### src/rtl/conv16_feeder.sv
// conv16_feeder
//   Upstream feeder for the 16-row, 3-tap conv core.
//   It collects 3 filter weights and then 16 activation words from two
//   valid/ready streams into holding registers. It then keeps those operands
//   stable while pulsing the core enable for PE_LAT cycles, and finally flags
//   the single cycle in which the core's 8 sums are valid.
//
// Parameters
//   DW      word width of weights and activations (conv16 definition width, 16)
//   PE_LAT  cycles o_en stays high per tile (core pipeline depth), 1..15
//
// Ports
//   clk, rstn           clock, asynchronous active-low reset
//   i_start             tile start request, honoured only while idle
//   i_reuse_w           sampled with i_start: keep the weights already held
//   i_w_valid/i_w_data  weight stream (f1, f2, f3), o_w_ready its ready
//   i_a_valid/i_a_data  activation stream (r1..r16), o_a_ready its ready
//   o_r                 16 activation words, slice k feeds core i_r(k+1)
//   o_f                 3 weight words, slice k feeds core i_f(k+1)
//   o_en                core enable
//   o_sum_valid         one-cycle pulse: core sums valid this cycle
//   o_done              one-cycle pulse: tile complete
//   o_busy              high whenever the feeder is not idle
module conv16_feeder #(
  parameter int DW     = 16,
  parameter int PE_LAT = 1
) (
  input  logic             clk,
  input  logic             rstn,
  input  logic             i_start,
  input  logic             i_reuse_w,
  input  logic             i_w_valid,
  input  logic [DW-1:0]    i_w_data,
  output logic             o_w_ready,
  input  logic             i_a_valid,
  input  logic [DW-1:0]    i_a_data,
  output logic             o_a_ready,
  output logic [16*DW-1:0] o_r,
  output logic [3*DW-1:0]  o_f,
  output logic             o_en,
  output logic             o_sum_valid,
  output logic             o_done,
  output logic             o_busy
);

  typedef enum logic [2:0] {
    S_IDLE,
    S_LOAD_W,
    S_LOAD_A,
    S_FIRE,
    S_DRAIN
  } state_t;

  localparam logic [3:0] FIRE_LAST = 4'(PE_LAT - 1);

  state_t           r_state;
  state_t           w_next;
  logic [1:0]       r_wcnt;
  logic [3:0]       r_acnt;
  logic [3:0]       r_fcnt;
  logic             r_w_loaded;
  logic [16*DW-1:0] r_r;
  logic [3*DW-1:0]  r_f;
  logic             w_w_hs;
  logic             w_a_hs;

  // Readies are decoded from the state register only, so a handshake is
  // simply valid qualified by the load state we are in.
  assign w_w_hs = i_w_valid && (r_state == S_LOAD_W);
  assign w_a_hs = i_a_valid && (r_state == S_LOAD_A);

  assign o_r = r_r;
  assign o_f = r_f;

  // State register.
  always_ff @(posedge clk or negedge rstn) begin
    if (!rstn) begin
      r_state <= S_IDLE;
    end else begin
      r_state <= w_next;
    end
  end

  // Next-state and output decode. Weight reuse is only honoured when a full
  // weight set has been loaded since reset.
  always_comb begin
    w_next      = r_state;
    o_w_ready   = 1'b0;
    o_a_ready   = 1'b0;
    o_en        = 1'b0;
    o_sum_valid = 1'b0;
    o_done      = 1'b0;
    o_busy      = 1'b1;
    case (r_state)
      S_IDLE: begin
        o_busy = 1'b0;
        if (i_start) begin
          w_next = (i_reuse_w && r_w_loaded) ? S_LOAD_A : S_LOAD_W;
        end
      end
      S_LOAD_W: begin
        o_w_ready = 1'b1;
        if (i_w_valid && (r_wcnt == 2'd2)) begin
          w_next = S_LOAD_A;
        end
      end
      S_LOAD_A: begin
        o_a_ready = 1'b1;
        if (i_a_valid && (r_acnt == 4'd15)) begin
          w_next = S_FIRE;
        end
      end
      S_FIRE: begin
        o_en = 1'b1;
        if (r_fcnt == FIRE_LAST) begin
          w_next = S_DRAIN;
        end
      end
      S_DRAIN: begin
        o_sum_valid = 1'b1;
        o_done      = 1'b1;
        w_next      = S_IDLE;
      end
      default: begin
        w_next = S_IDLE;
      end
    endcase
  end

  // Operand registers and word counters. Each accepted word lands in the
  // slice selected by its counter; the counters return to zero after the
  // last word of their stream so the next tile starts at slice 0.
  always_ff @(posedge clk or negedge rstn) begin
    if (!rstn) begin
      r_wcnt     <= '0;
      r_acnt     <= '0;
      r_fcnt     <= '0;
      r_w_loaded <= 1'b0;
      r_r        <= '0;
      r_f        <= '0;
    end else begin
      if (w_w_hs) begin
        r_f[r_wcnt*DW +: DW] <= i_w_data;
        if (r_wcnt == 2'd2) begin
          r_wcnt     <= '0;
          r_w_loaded <= 1'b1;
        end else begin
          r_wcnt <= r_wcnt + 2'd1;
        end
      end
      if (w_a_hs) begin
        r_r[r_acnt*DW +: DW] <= i_a_data;
        if (r_acnt == 4'd15) begin
          r_acnt <= '0;
        end else begin
          r_acnt <= r_acnt + 4'd1;
        end
      end
      if (r_state == S_FIRE) begin
        if (r_fcnt == FIRE_LAST) begin
          r_fcnt <= '0;
        end else begin
          r_fcnt <= r_fcnt + 4'd1;
        end
      end
    end
  end

endmodule

### config.mk
export PLATFORM = ihp-sg13g2
export DESIGN_NAME = conv16_feeder
export DESIGN_NICKNAME = d
export VERILOG_FILES = /design/src/rtl/conv16_feeder.sv
export SDC_FILE = /design/constraint.sdc
export NUM_CORES = 1
export LEC_CHECK = 0
export BUFFER_PORTS_ARGS = -buffer_cell sg13g2_buf_2
export CORE_ASPECT_RATIO = 0.8
export CORE_MARGIN = 22
export CORE_UTILIZATION = 40
export CTS_CLUSTER_SIZE = 4
export DETAILED_ROUTE_END_ITERATION = 8
export GPL_TIMING_DRIVEN = 0
export HOLD_SLACK_MARGIN = 0.12
export PLACE_DENSITY = 0.67
export SYNTH_ARGS = -nofsm -noshare
export SYNTH_HDL_FRONTEND = slang
export SYNTH_SLANG_ARGS = --single-unit
### constraint.sdc
create_clock -name clk -period 1.6 [get_ports clk]
set_input_delay 0.48 -clock clk [delete_from_list [all_inputs] [get_ports clk]]
set_output_delay 0.48 -clock clk [all_outputs]
set_load 0.03 [all_outputs]
After elaboration in Yosys (flattened, before gate mapping)
Cells that the tools add are included.
Storage, ports and cells
  register bits: 318
  bits of input ports: 38
  output and inout port bits: 310
  word-level logic and storage cells: 51
Cells by class
  $add $sub $neg: 5
  equality and inequality tests: 10
  shift-type cells: 4
  multiplexer cells: 16
  reductions and logical operators: 9
Operators with widths (number)
  $bwmux W256: 1
  $shift A16 B34 Y256 const A: 1
  $shiftx A16 B34 Y256: 1
  $bwmux W48: 1
  $shift A16 B34 Y48 const A: 1
  $shiftx A16 B34 Y48: 1
  $neg A6 Y34: 1
  $neg A8 Y34: 1
  $mux W3: 4
  $pmux W3 S4: 1
  $add A4 B1 Y4 const B: 2
  $mux W4: 2
  $eq A3 B2 Y1 const B: 2
  $logic_and A1 B1 Y1: 5
  $mux W1: 5
  $eq A4 B4 Y1 const B: 1
  $logic_not A4 Y1: 1
  $mux W2: 2
  $ne A2 B1 Y1 const B: 2
  $ne A2 B2 Y1 const B: 2
  $reduce_and A4 Y1: 1
  $eq A3 B1 Y1 const B: 1
  $eq A3 B3 Y1 const B: 1
  $logic_not A3 Y1: 1
  3 further kinds: 3

Longest topological paths before layout
Gate-level depths: netlist of the first run.
  depth after elaboration: 4
  depth in mapped cells: 8

Least setup slack after synthesis of the first run
Ideal clock, no wire load.
  kind: input port to flip-flop
  from: input i_a_valid
  to: register r_r[119] (netlist: o_r[119])
  library setup time: 0.122 ns
  arrival time: 1.297 ns
  required time: 1.478 ns
  setup slack: 0.181 ns
  cell stages on the path: 8
  buffers on the path: 4
  cell sequence: nor2b_2 -> buf_8 -> nand4_1 -> buf_4 -> nor2b_1 -> buf_8 -> buf_8 -> mux2_1
Between the ends
  word-level cells in the longest chain between the ends: 1
RTL lines
  start, declared: RTL line 35  | input logic i_a_valid,
  $logic_and A1 B1 Y1: RTL line 70  | assign w_a_hs = i_a_valid && (r_state == S_LOAD_A);
  end signal, assigned by index: RTL line 152  | r_r[r_acnt*DW +: DW] <= i_a_data;
  end, declared: RTL line 62  | logic [16*DW-1:0] r_r;
No other way between the ends.
A chain may end at the register's enable or synchronous reset.

Worst setup path after layout of the first run
  from: register r_state[1]
  to: output o_a_ready
Between the ends
  word-level cells in the longest chain between the ends: 2
RTL lines
  start, declared: RTL line 56  | state_t r_state;
  start signal, assigned: RTL line 80  | r_state <= w_next;
  $eq A3 B2 Y1: RTL line 94  | case (r_state)
  $mux W1: RTL line 94
  end, declared: RTL line 37  | output logic o_a_ready,
No other way between the ends.

==> flow_summary.ini, run 1 <==
[outcome]
status = finished with violations
violations = fanout limit

[floorplanning]
dieWidth_um = 313
rows = 56
die_h_um = 260
die_area_um2 = 81400
initial_core_util_pct = 40.8
pin_count = 348
core_area_um2 = 57000
n_tap_cell = 0

[placed_design]
numPortBuffers = 336
gp_congestion = 0.594
dp.cells = 1319
pre_cts_ws_ns = -0.568
dpl.hpwl_um = 46800

[synthesis]
netlist_area_um2 = 23200
synth-seq-cells = 318
seq_area_frac_synth_pct = 67.0
synthDistinctLibCells = 26
syn_avg_cell_area_um2 = 26.5
yosysWarnings = 1
synth_cells = 878
syn_nets = 916
synth-main-ff-cell = dfrbpq_1

[detailed_routing]
route.vias.total = 8657
metal2_length_um = 30400
drtAntennaViolNets = 0
drc_errors = 0
wl_metal3_um = 28900
wl_metal4_um = 571
wl_per_cell_um = 42.2
via_per_inst = 6.08
drt-initial-drc-count = 362
firstDrtPassIters = 4
routed_wl_um = 60000

[critical_path]
worstPathArrival_ns = 1.07
end_kind = primary output
cp_common_cell = buf_8
slowest_stage = dfrbpq_2
path_cells = nor2b_2, buf_8, and2_1, buf_8
crit_type = reg -> out
critPathMaxFanout = 5
critical_path_required_ns = 1.12
critical_path.max_stage_delay_ns = 0.20
start_kind = register

[cells_and_area]
drive_gt1_share_pct = 36.3
final_cells = 1423
antennaDiodeCount = 0
area_growth_pct = 36.1
final_nets = 1462
final_common_cell = buf_2
post-route-util_pct = 55.5
num-fill-cells = 2842
final_cell_mix = 358 x buf_2, 316 x dfrbpq_1, 246 x mux2_1

[timing]
setup_tns_ns = 0
period_needed_ns = 1.55
finalHoldViolCount = 0
relSlewSlack_pct = 88.4
finalCritPeriodShare_pct = 96.8
clock.fmax_ghz = 0.646
whs_ns = 0.281
fin_skew_ns = 0.00543
drv_fanout = 1
setup_viol = 0
drv_slew = 0
tightestPinTransition_ns = 0.291
fin_ws_ns = 0.0514

[global_route]
grt_pass1_vias = 9650
grt_max_degree = 17
overflow = 0
grt_pass1_wl_um = 84400
antenna_found_initial = 0
track_usage_pct = 9.44

[power]
power.density_nw_per_um2 = 952
power.leakage_nw = 1900
ir_worst_vdd_v = 0.0209

[job]
max-cap-violations = 0

[clocking]
path_clk_slew_ns = 0.02
cts_tree = built
cts_buffer_depth = 3
postCtsHoldBufs = 0
cts.htree.levels = 4
clockRootBuffer = buf_8
cts_buffers = 97
clk-insertion-delay-late_ns = 0.40
clock-sinks = 318

[min_path]
hold_path.class = reg -> reg
-- cell type report --
type / instances / area [µm²] / area share, %
repair buffers: 447 / 3950 / 12.5
clock buffers: 97 / 4380 / 13.8
inverters: 6 / 38.1 / 0.121
multi-input cells: 469 / 6430 / 20.3
plain buffers: 85 / 1230 / 3.88
flip-flops and latches: 318 / 15600 / 49.3
clock inverters: 1 / 7.26 / 0.0230
-- power breakdown --
| part | internal, mW | switching (mW) |
|---|---|---|
| logic | 1.82 | 2.92 |
| registers | 12.9 | 0.542 |
| clock network | 8.72 | 3.18 |
| total | 23.4 | 6.65 |
-- synth_stat cells (5+ instances only) --
| library cell | count | area (µm²) |
|---|---|---|
| dfrbpq_1 | 318 | 15600 |
| mux2_1 | 246 | 4460 |
| nand2_1 | 92 | 668 |
| o21ai_1 | 70 | 635 |
| buf_1 | 34 | 247 |
| buf_4 | 17 | 247 |
| buf_2 | 15 | 136 |
| buf_8 | 13 | 307 |
| nand4_1 | 11 | 120 |
| nor2b_1 | 10 | 90.7 |
| nand3_1 | 9 | 81.6 |
| buf_16 | 6 | 272 |
| inv_1 | 6 | 32.7 |
| nand2b_1 | 5 | 45.4 |
| xnor2_1 | 5 | 72.6 |
-- registers in the layout (all words and copies together), names as in the netlist --
signal / flops
r_state: 3
r_wcnt: 2
r_w_loaded: 1
r_acnt: 4
o_f: 48
r_fcnt: 4
o_r: 256
-- worst max-delay path, delay by kind of cell, from the launching register on --
family / cells / cell delay, ns
buffers and inverters: 2 / 0.20
and+or+nand+nor: 2 / 0.27
DFF: 1 / 0.20
-- repair_timing --
action | CTS | global route
pin swaps | 1 | 2
setup buffers | 3 | 3
endpoints found under the setup margin | 87 | 93
gates resized for setup | 19 | 17
-- path summary, 6_finish.rpt --
check | start | to | slack (ns) | depth (start not counted)
min | o_r[170]$_DFFE_PN0P_ | o_r[170]$_DFFE_PN0P_ | 0.28 | 2
max reg2reg | r_state[0]$_DFFE_PN0P_ | o_r[184]$_DFFE_PN0P_ | 0.08 | 10
min reg2reg | o_r[170]$_DFFE_PN0P_ | o_r[170]$_DFFE_PN0P_ | 0.28 | 2
min in group asynchronous | rstn | r_acnt[3]$_DFFE_PN0P_ | 0.61 | 2
max in group asynchronous | rstn | o_r[45]$_DFFE_PN0P_ | 0.13 | 5
max | r_state[1]$_DFFE_PN0P_ | o_a_ready | 0.05 | 4
-- per-stage QoR --
stage                     area, µm²  power [mW]
after global routing          31600        30.9
after floorplan               23200        16.2
after global placement        26300        18.2
after CTS                     31500        30.1
final                         31600        30.1
after detailed placement      27000        18.2
-- layer usage --
layer	up-vias	track usage, %	share of wire [%]
Metal5	-	0	0.26
Metal4	4	0.0364	0.95
Metal3	86	16.6	48
Metal2	4184	21.5	51
Metal1	4383	-	-
-- logic make-up after synthesis --
kind of cell	synth area share (%)
multiplexers	19.2
XOR/XNOR	0.375
buffers and inverters	5.34
AO/OA/AOI/OAI	2.78
flip-flops	67.0
AND/OR/NAND/NOR	5.25
Note: power is estimated with default switching activity, not from simulation.
==> run 2, diff against run 1 <==
- clock period: 1.6 -> 1.9 ns (I/O delays scaled with it)
==> run 2 against run 1 <==
Net effect:
- the run still ends with fanout limit unresolved
- non-clock buffer count shrank 6
- wire length fell by 0.24%
- largest cell class unchanged
- clock power is 16% lower
- combinational power shrank 17%
- power shrank 16%
- register-to-register slack better by 0.06 ns
- hold slack improved by 0.00088 ns
- die area stayed put
- final cell count down 0.42%
- first-iteration DRC count down 0.83%
==> flow_summary.ini, run 2 (synthesis results as in run 1) <==
[cells_and_area]
final_common_cell = buf_2
largest_register_ffs = 256
antennaDiodeCount = 0
final_nets = 1456
final_cells = 1417
multiInputGateArea_um2 = 6420
area_growth_pct = 35.3
num-fill-cells = 2861
regArea_um2 = 15600
final_cell_mix = 355 x buf_2, 318 x dfrbpq_1, 246 x mux2_1
drive_gt1_share_pct = 35.2
design_area_um2 = 31400

[placed_design]
dp.cells = 1319
gp_congestion = 0.594
pre_cts_ws_ns = -0.358
numPortBuffers = 336
placed_cell_area_um2 = 27000
dpl.hpwl_um = 46800

[detailed_routing]
route.vias.total = 8609
firstDrtPassIters = 4
drc_errors = 0
routed_wl_um = 59800
drt-initial-drc-count = 359
wl_per_cell_um = 42.2
drtAntennaViolNets = 0
via_per_inst = 6.08

[clocking]
clock-sinks = 318
cts.htree.levels = 4
cts_tree = built
cts.repair_timing.setup_buffer_count = 0
path_clk_slew_ns = 0.02
clockRootBuffer = buf_8
clk-insertion-delay-late_ns = 0.40
postCtsHoldBufs = 0
cts_buffers = 97
cts_buffer_depth = 3

[power]
pwr-share-clk_pct = 39.7
p_total_mw = 25.3
power.switching_mw = 5.58
intPower_mw = 19.7
netSwitchingFraction_pct = 22.1
power.leakage_nw = 1900
p_comb_share_pct = 15.6
seqPwrFrac_pct = 44.7
ir_worst_vdd_v = 0.0176
power.density_nw_per_um2 = 804

[timing]
clock.fmax_ghz = 0.559
setup_viol = 0
drv_fanout = 1
fin_ws_ns = 0.111
fin_skew_ns = 0.00603
rsz0062_at_grt = no
whs_ns = 0.281
period_needed_ns = 1.79
drv_slew = 0
relSlewSlack_pct = 87.0
tightestPinTransition_ns = 0.325
finalHoldViolCount = 0
finalCritPeriodShare_pct = 94.1

[outcome]
violations = fanout limit
status = finished with violations

[critical_path]
r2r_start = r_state[1]$_DFFE_PN0P_
r2r_slack_ns = 0.14
worstPathArrival_ns = 1.22
path_cells = nor2b_2, buf_8, nand2_1, inv_2, buf_2
r2r-end = o_r[73]$_DFFE_PN0P_
critPathBufInv = 3
cp_top_family = buffers and inverters
critical_path_required_ns = 1.33
end_kind = primary output
critical_path.max_stage_delay_ns = 0.22
critPathMaxFanout = 5
slowest_stage = dfrbpq_1
crit_type = reg -> out
start_kind = register
r2r_cells = 10

[floorplanning]
n_tap_cell = 0
dieWidth_um = 313
initial_core_util_pct = 40.8
core_area_um2 = 57000
rows = 56
pin_count = 348
die_h_um = 260
die_area_um2 = 81400

[global_route]
track_usage_pct = 9.43
use_metal4_pct = 0.0364
grt.busiest_layer = Metal2
use_metal3_pct = 16.6
antenna_found_initial = 0
grt_max_degree = 17
use_metal2_pct = 21.5
grt_pass1_wl_um = 84300
grt_pass1_vias = 9638
overflow = 0

[min_path]
worstHoldEndpoint = o_r[42]$_DFFE_PN0P_
min_from = o_r[42]$_DFFE_PN0P_
hold_path.class = reg -> reg
holdPathStages = 2

[job]
max-cap-violations = 0
-- run 2: cell count changes in the layout (fill, tap and decap cells not counted), sizes merged --
| cell | previous run | this run |
|---|---|---|
| buf | 629 | 623 |
-- run 2: how the worst max path moves through the flow --
| stage | from | endpoint | cells after the start | slack (ns) |
|---|---|---|---|---|
| 4_1_cts | r_state[1]$_DFFE_PN0P_ | o_en | 5 | 0.03 |
| 3_3_place_gp | rstn | o_f[35]$_DFFE_PN0P_ | 1 | -2.83 |
| 3_5_place_dp | i_a_valid | o_r[183]$_DFFE_PN0P_ | 11 | -0.36 |
| 6_report | r_state[1]$_DFFE_PN0P_ | o_en | 5 | 0.11 |
| 5_1_grt | r_state[1]$_DFFE_PN0P_ | o_en | 5 | 0.008 |
| 2_1_floorplan | i_a_valid | o_r[119]$_DFFE_PN0P_ | 8 | 0.39 |
-- run 2: timing repair --
action,CTS,global route
gates resized for setup,0,5
setup endpoints to repair,0,27
hold endpoints to repair,0,0
-- run 2: final cells by class --
class / instances / area share, %
Buffer: 85 / 3.84
Clock buffer: 97 / 13.9
Clock inverter: 1 / 0.0231
Inverter: 6 / 0.110
Multi-Input combinational cell: 469 / 20.4
Sequential cell: 318 / 49.5
Timing Repair Buffer: 441 / 12.1
-- run 2: through the flow --
stage	TNS, ns	utilization [%]
2_1_floorplan	0	-
3_3_place_gp	-847.08	46.1
3_5_place_dp	-17.09	47.5
4_1_cts	0	55.1
5_1_grt	0	55.2
6_report	0	55.2
-- run 2: worst min-delay path, delay by kind of cell (launching register included) --
family / cells / cell delay (ns)
DFF: 1 / 0.17
and+or+nand+nor: 1 / 0.04
AOI/OAI and AO/OA: 1 / 0.04
-- run 2: power groups by stage --
| stage | combinational [mW] | clock (mW) | sequential, mW |
|---|---|---|---|
| 2_1_floorplan | 1.27 | 0 | 12.4 |
| 3_3_place_gp | 3.85 | 0 | 11.4 |
| 3_5_place_dp | 3.97 | 0 | 11.4 |
| 4_1_cts | 3.98 | 10.1 | 11.3 |
| 5_1_grt | 4.18 | 10.4 | 11.4 |
| 6_report | 3.94 | 10.0 | 11.3 |
-- run 2: routing by layer --
metal	vias up	wire (µm)
Metal4	4	557
Metal5	-	155
Metal2	4145	30300
Metal3	86	28900
Metal1	4374	-
==> run 3, diff against run 2 <==
- CELL_PAD_IN_SITES_DETAIL_PLACEMENT: not set -> 0
- CELL_PAD_IN_SITES_GLOBAL_PLACEMENT: not set -> 1
- CTS_BUF_LIST: not set -> sg13g2_buf_4
- PLACE_DENSITY: 0.67 -> 0.77
- REMOVE_ABC_BUFFERS: not set -> 1
==> run 3 against run 2 <==
Net effect:
- combinational power shrank 2%
- global-route usage grew 0.28 points
- critical path type is now reg -> reg
- final cell count shrank 1.6%
- the flow still finishes with violations (fanout limit)
- count of clock-buffer cells in the layout is the same
- largest cell class unchanged
==> flow_summary.ini, run 3 (synthesis results as in run 1) <==
[outcome]
status = finished with violations
violations = fanout limit

[floorplanning]
core_area_um2 = 57000
die_h_um = 260
n_tap_cell = 0
rows = 56
dieWidth_um = 313
initial_core_util_pct = 40.8
pin_count = 348
die_area_um2 = 81400

[power]
ir_worst_vdd_v = 0.0108
power.density_nw_per_um2 = 671
p_total_mw = 18.7
power.leakage_nw = 2010

[clocking]
cts.htree.levels = 4
path_clk_slew_ns = 0.04
clockRootBuffer = buf_4
cts_tree = built
cts_buffer_depth = 3
clk-insertion-delay-late_ns = 0.44
cts_buffers = 97
clock-sinks = 318

[critical_path]
end_kind = register
r2r-end = o_r[247]$_DFFE_PN0P_
critPathMaxFanout = 8
crit_type = reg -> reg
worstPathArrival_ns = 2.13
r2r_start = r_state[1]$_DFFE_PN0P_
r2r_cells = 9
start_kind = register
critical_path_required_ns = 2.20
r2r_slack_ns = 0.07

[detailed_routing]
metal2_length_um = 30500
highest_layer = Metal4
wl_per_cell_um = 44.4
firstDrtPassIters = 4
wl_metal4_um = 1090
route.vias.total = 8555
routed_wl_um = 61900
drt-initial-drc-count = 360
drtAntennaViolNets = 0
wl_metal3_um = 30200
via_per_inst = 6.13
drc_errors = 0

[timing]
relSlewSlack_pct = 79.1
drv_slew = 0
finalCritPeriodShare_pct = 96.3
whs_ns = 0.281
clock.fmax_ghz = 0.547
setup_viol = 0
period_needed_ns = 1.83
tightestPinTransition_ns = 0.523
finalHoldViolCount = 0
rsz0062_at_grt = yes
drv_fanout = 1
setup_tns_ns = 0
fin_skew_ns = 0.0246

[min_path]
hold_path.class = reg -> reg
worstHoldEndpoint = o_r[160]$_DFFE_PN0P_
holdPathStages = 2
min_from = o_r[160]$_DFFE_PN0P_

[placed_design]
dp.cells = 1286
numPortBuffers = 347
dpl.hpwl_um = 48700
gp_congestion = 0.583

[cells_and_area]
num-fill-cells = 3133
antennaDiodeCount = 0
final_nets = 1434
largest_register_ffs = 256
final_cell_mix = 358 x buf_2, 318 x dfrbpq_1, 246 x mux2_1
multiInputGateArea_um2 = 6430
regArea_um2 = 15600
drive_gt1_share_pct = 34.3
final_common_cell = buf_2
area_growth_pct = 19.8
final_cells = 1395

[global_route]
track_usage_pct = 9.71
grt_pass1_wl_um = 85400
antenna_found_initial = 0
grt_pass1_vias = 9338
overflow = 0
grt_max_degree = 17

[job]
max-cap-violations = 0
==> run 3: cell count changes in the layout (fill, tap and decap cells not counted), sizes merged <==
cell | previous run | this run
buf | 623 | 601
==> run 3: final cells by class <==
type / instances / area share (%)
timing repair buffer: 504 / 15.8
multi-input combinational: 469 / 23.1
sequential: 318 / 55.9
clock buffer: 97 / 5.06
inverter: 6 / 0.124
clock inverter: 1 / 0.0261
==> run 3: through the flow <==
stage | utilization (%) | setup WS [ns] | instance area [µm²]
after floorplan | - | -0.502 | 22000
after global placement | 44.2 | -2.80 | 25200
after CTS | 48.7 | 0.00818 | 27800
final | 48.9 | 0.0703 | 27800
after global routing | 48.9 | -0.0282 | 27800
after detailed placement | 46.0 | -0.976 | 26200
==> run 3: worst max path at each step <==
stage / depth (start not counted) / endpoint / start
after floorplan: 4 / o_r[112]$_DFFE_PN0P_ / i_a_valid
after global placement: 1 / o_r[210]$_DFFE_PN0P_ / rstn
after detailed placement: 9 / o_r[178]$_DFFE_PN0P_ / i_a_valid
after CTS: 9 / o_r[243]$_DFFE_PN0P_ / r_state[1]$_DFFE_PN0P_
after global routing: 5 / o_en / r_state[1]$_DFFE_PN0P_
final: 9 / o_r[247]$_DFFE_PN0P_ / r_state[1]$_DFFE_PN0P_
==> run 3: timing repair <==
| action | CTS | global route |
|---|---|---|
| resized for setup | 23 | 7 |
| hold buffers | 0 | 0 |
| setup buffers | 7 | 4 |
| endpoints found under the setup margin | 99 | 57 |
| pin swaps | 2 | 2 |
==> run 3: power breakdown <==
group / internal (mW) / switching [mW] / total [mW]
Sequential: 10.8 / 0.460 / 11.3
Clock: 1.86 / 1.70 / 3.56
Combinational: 1.39 / 2.46 / 3.85
==> run 3: worst max-delay path, cell delays in order, from the launching register on <==
cell and delay [ns]:
dfrbpq_1 0.24, nor2b_2 0.13, buf_1 0.12, buf_1 0.18, nand4_1 0.15, buf_2 0.17, or2_2 0.23, buf_4 0.17
buf_4 0.15, mux2_1 0.15
==> run 3: routing by layer <==
layer / global-route usage (%) / vias to the layer above
Metal1: - / 4311
Metal2: 21.9 / 4149
Metal3: 17.2 / 95
Metal4: 0.234 / 0
Metal5: 0 / -
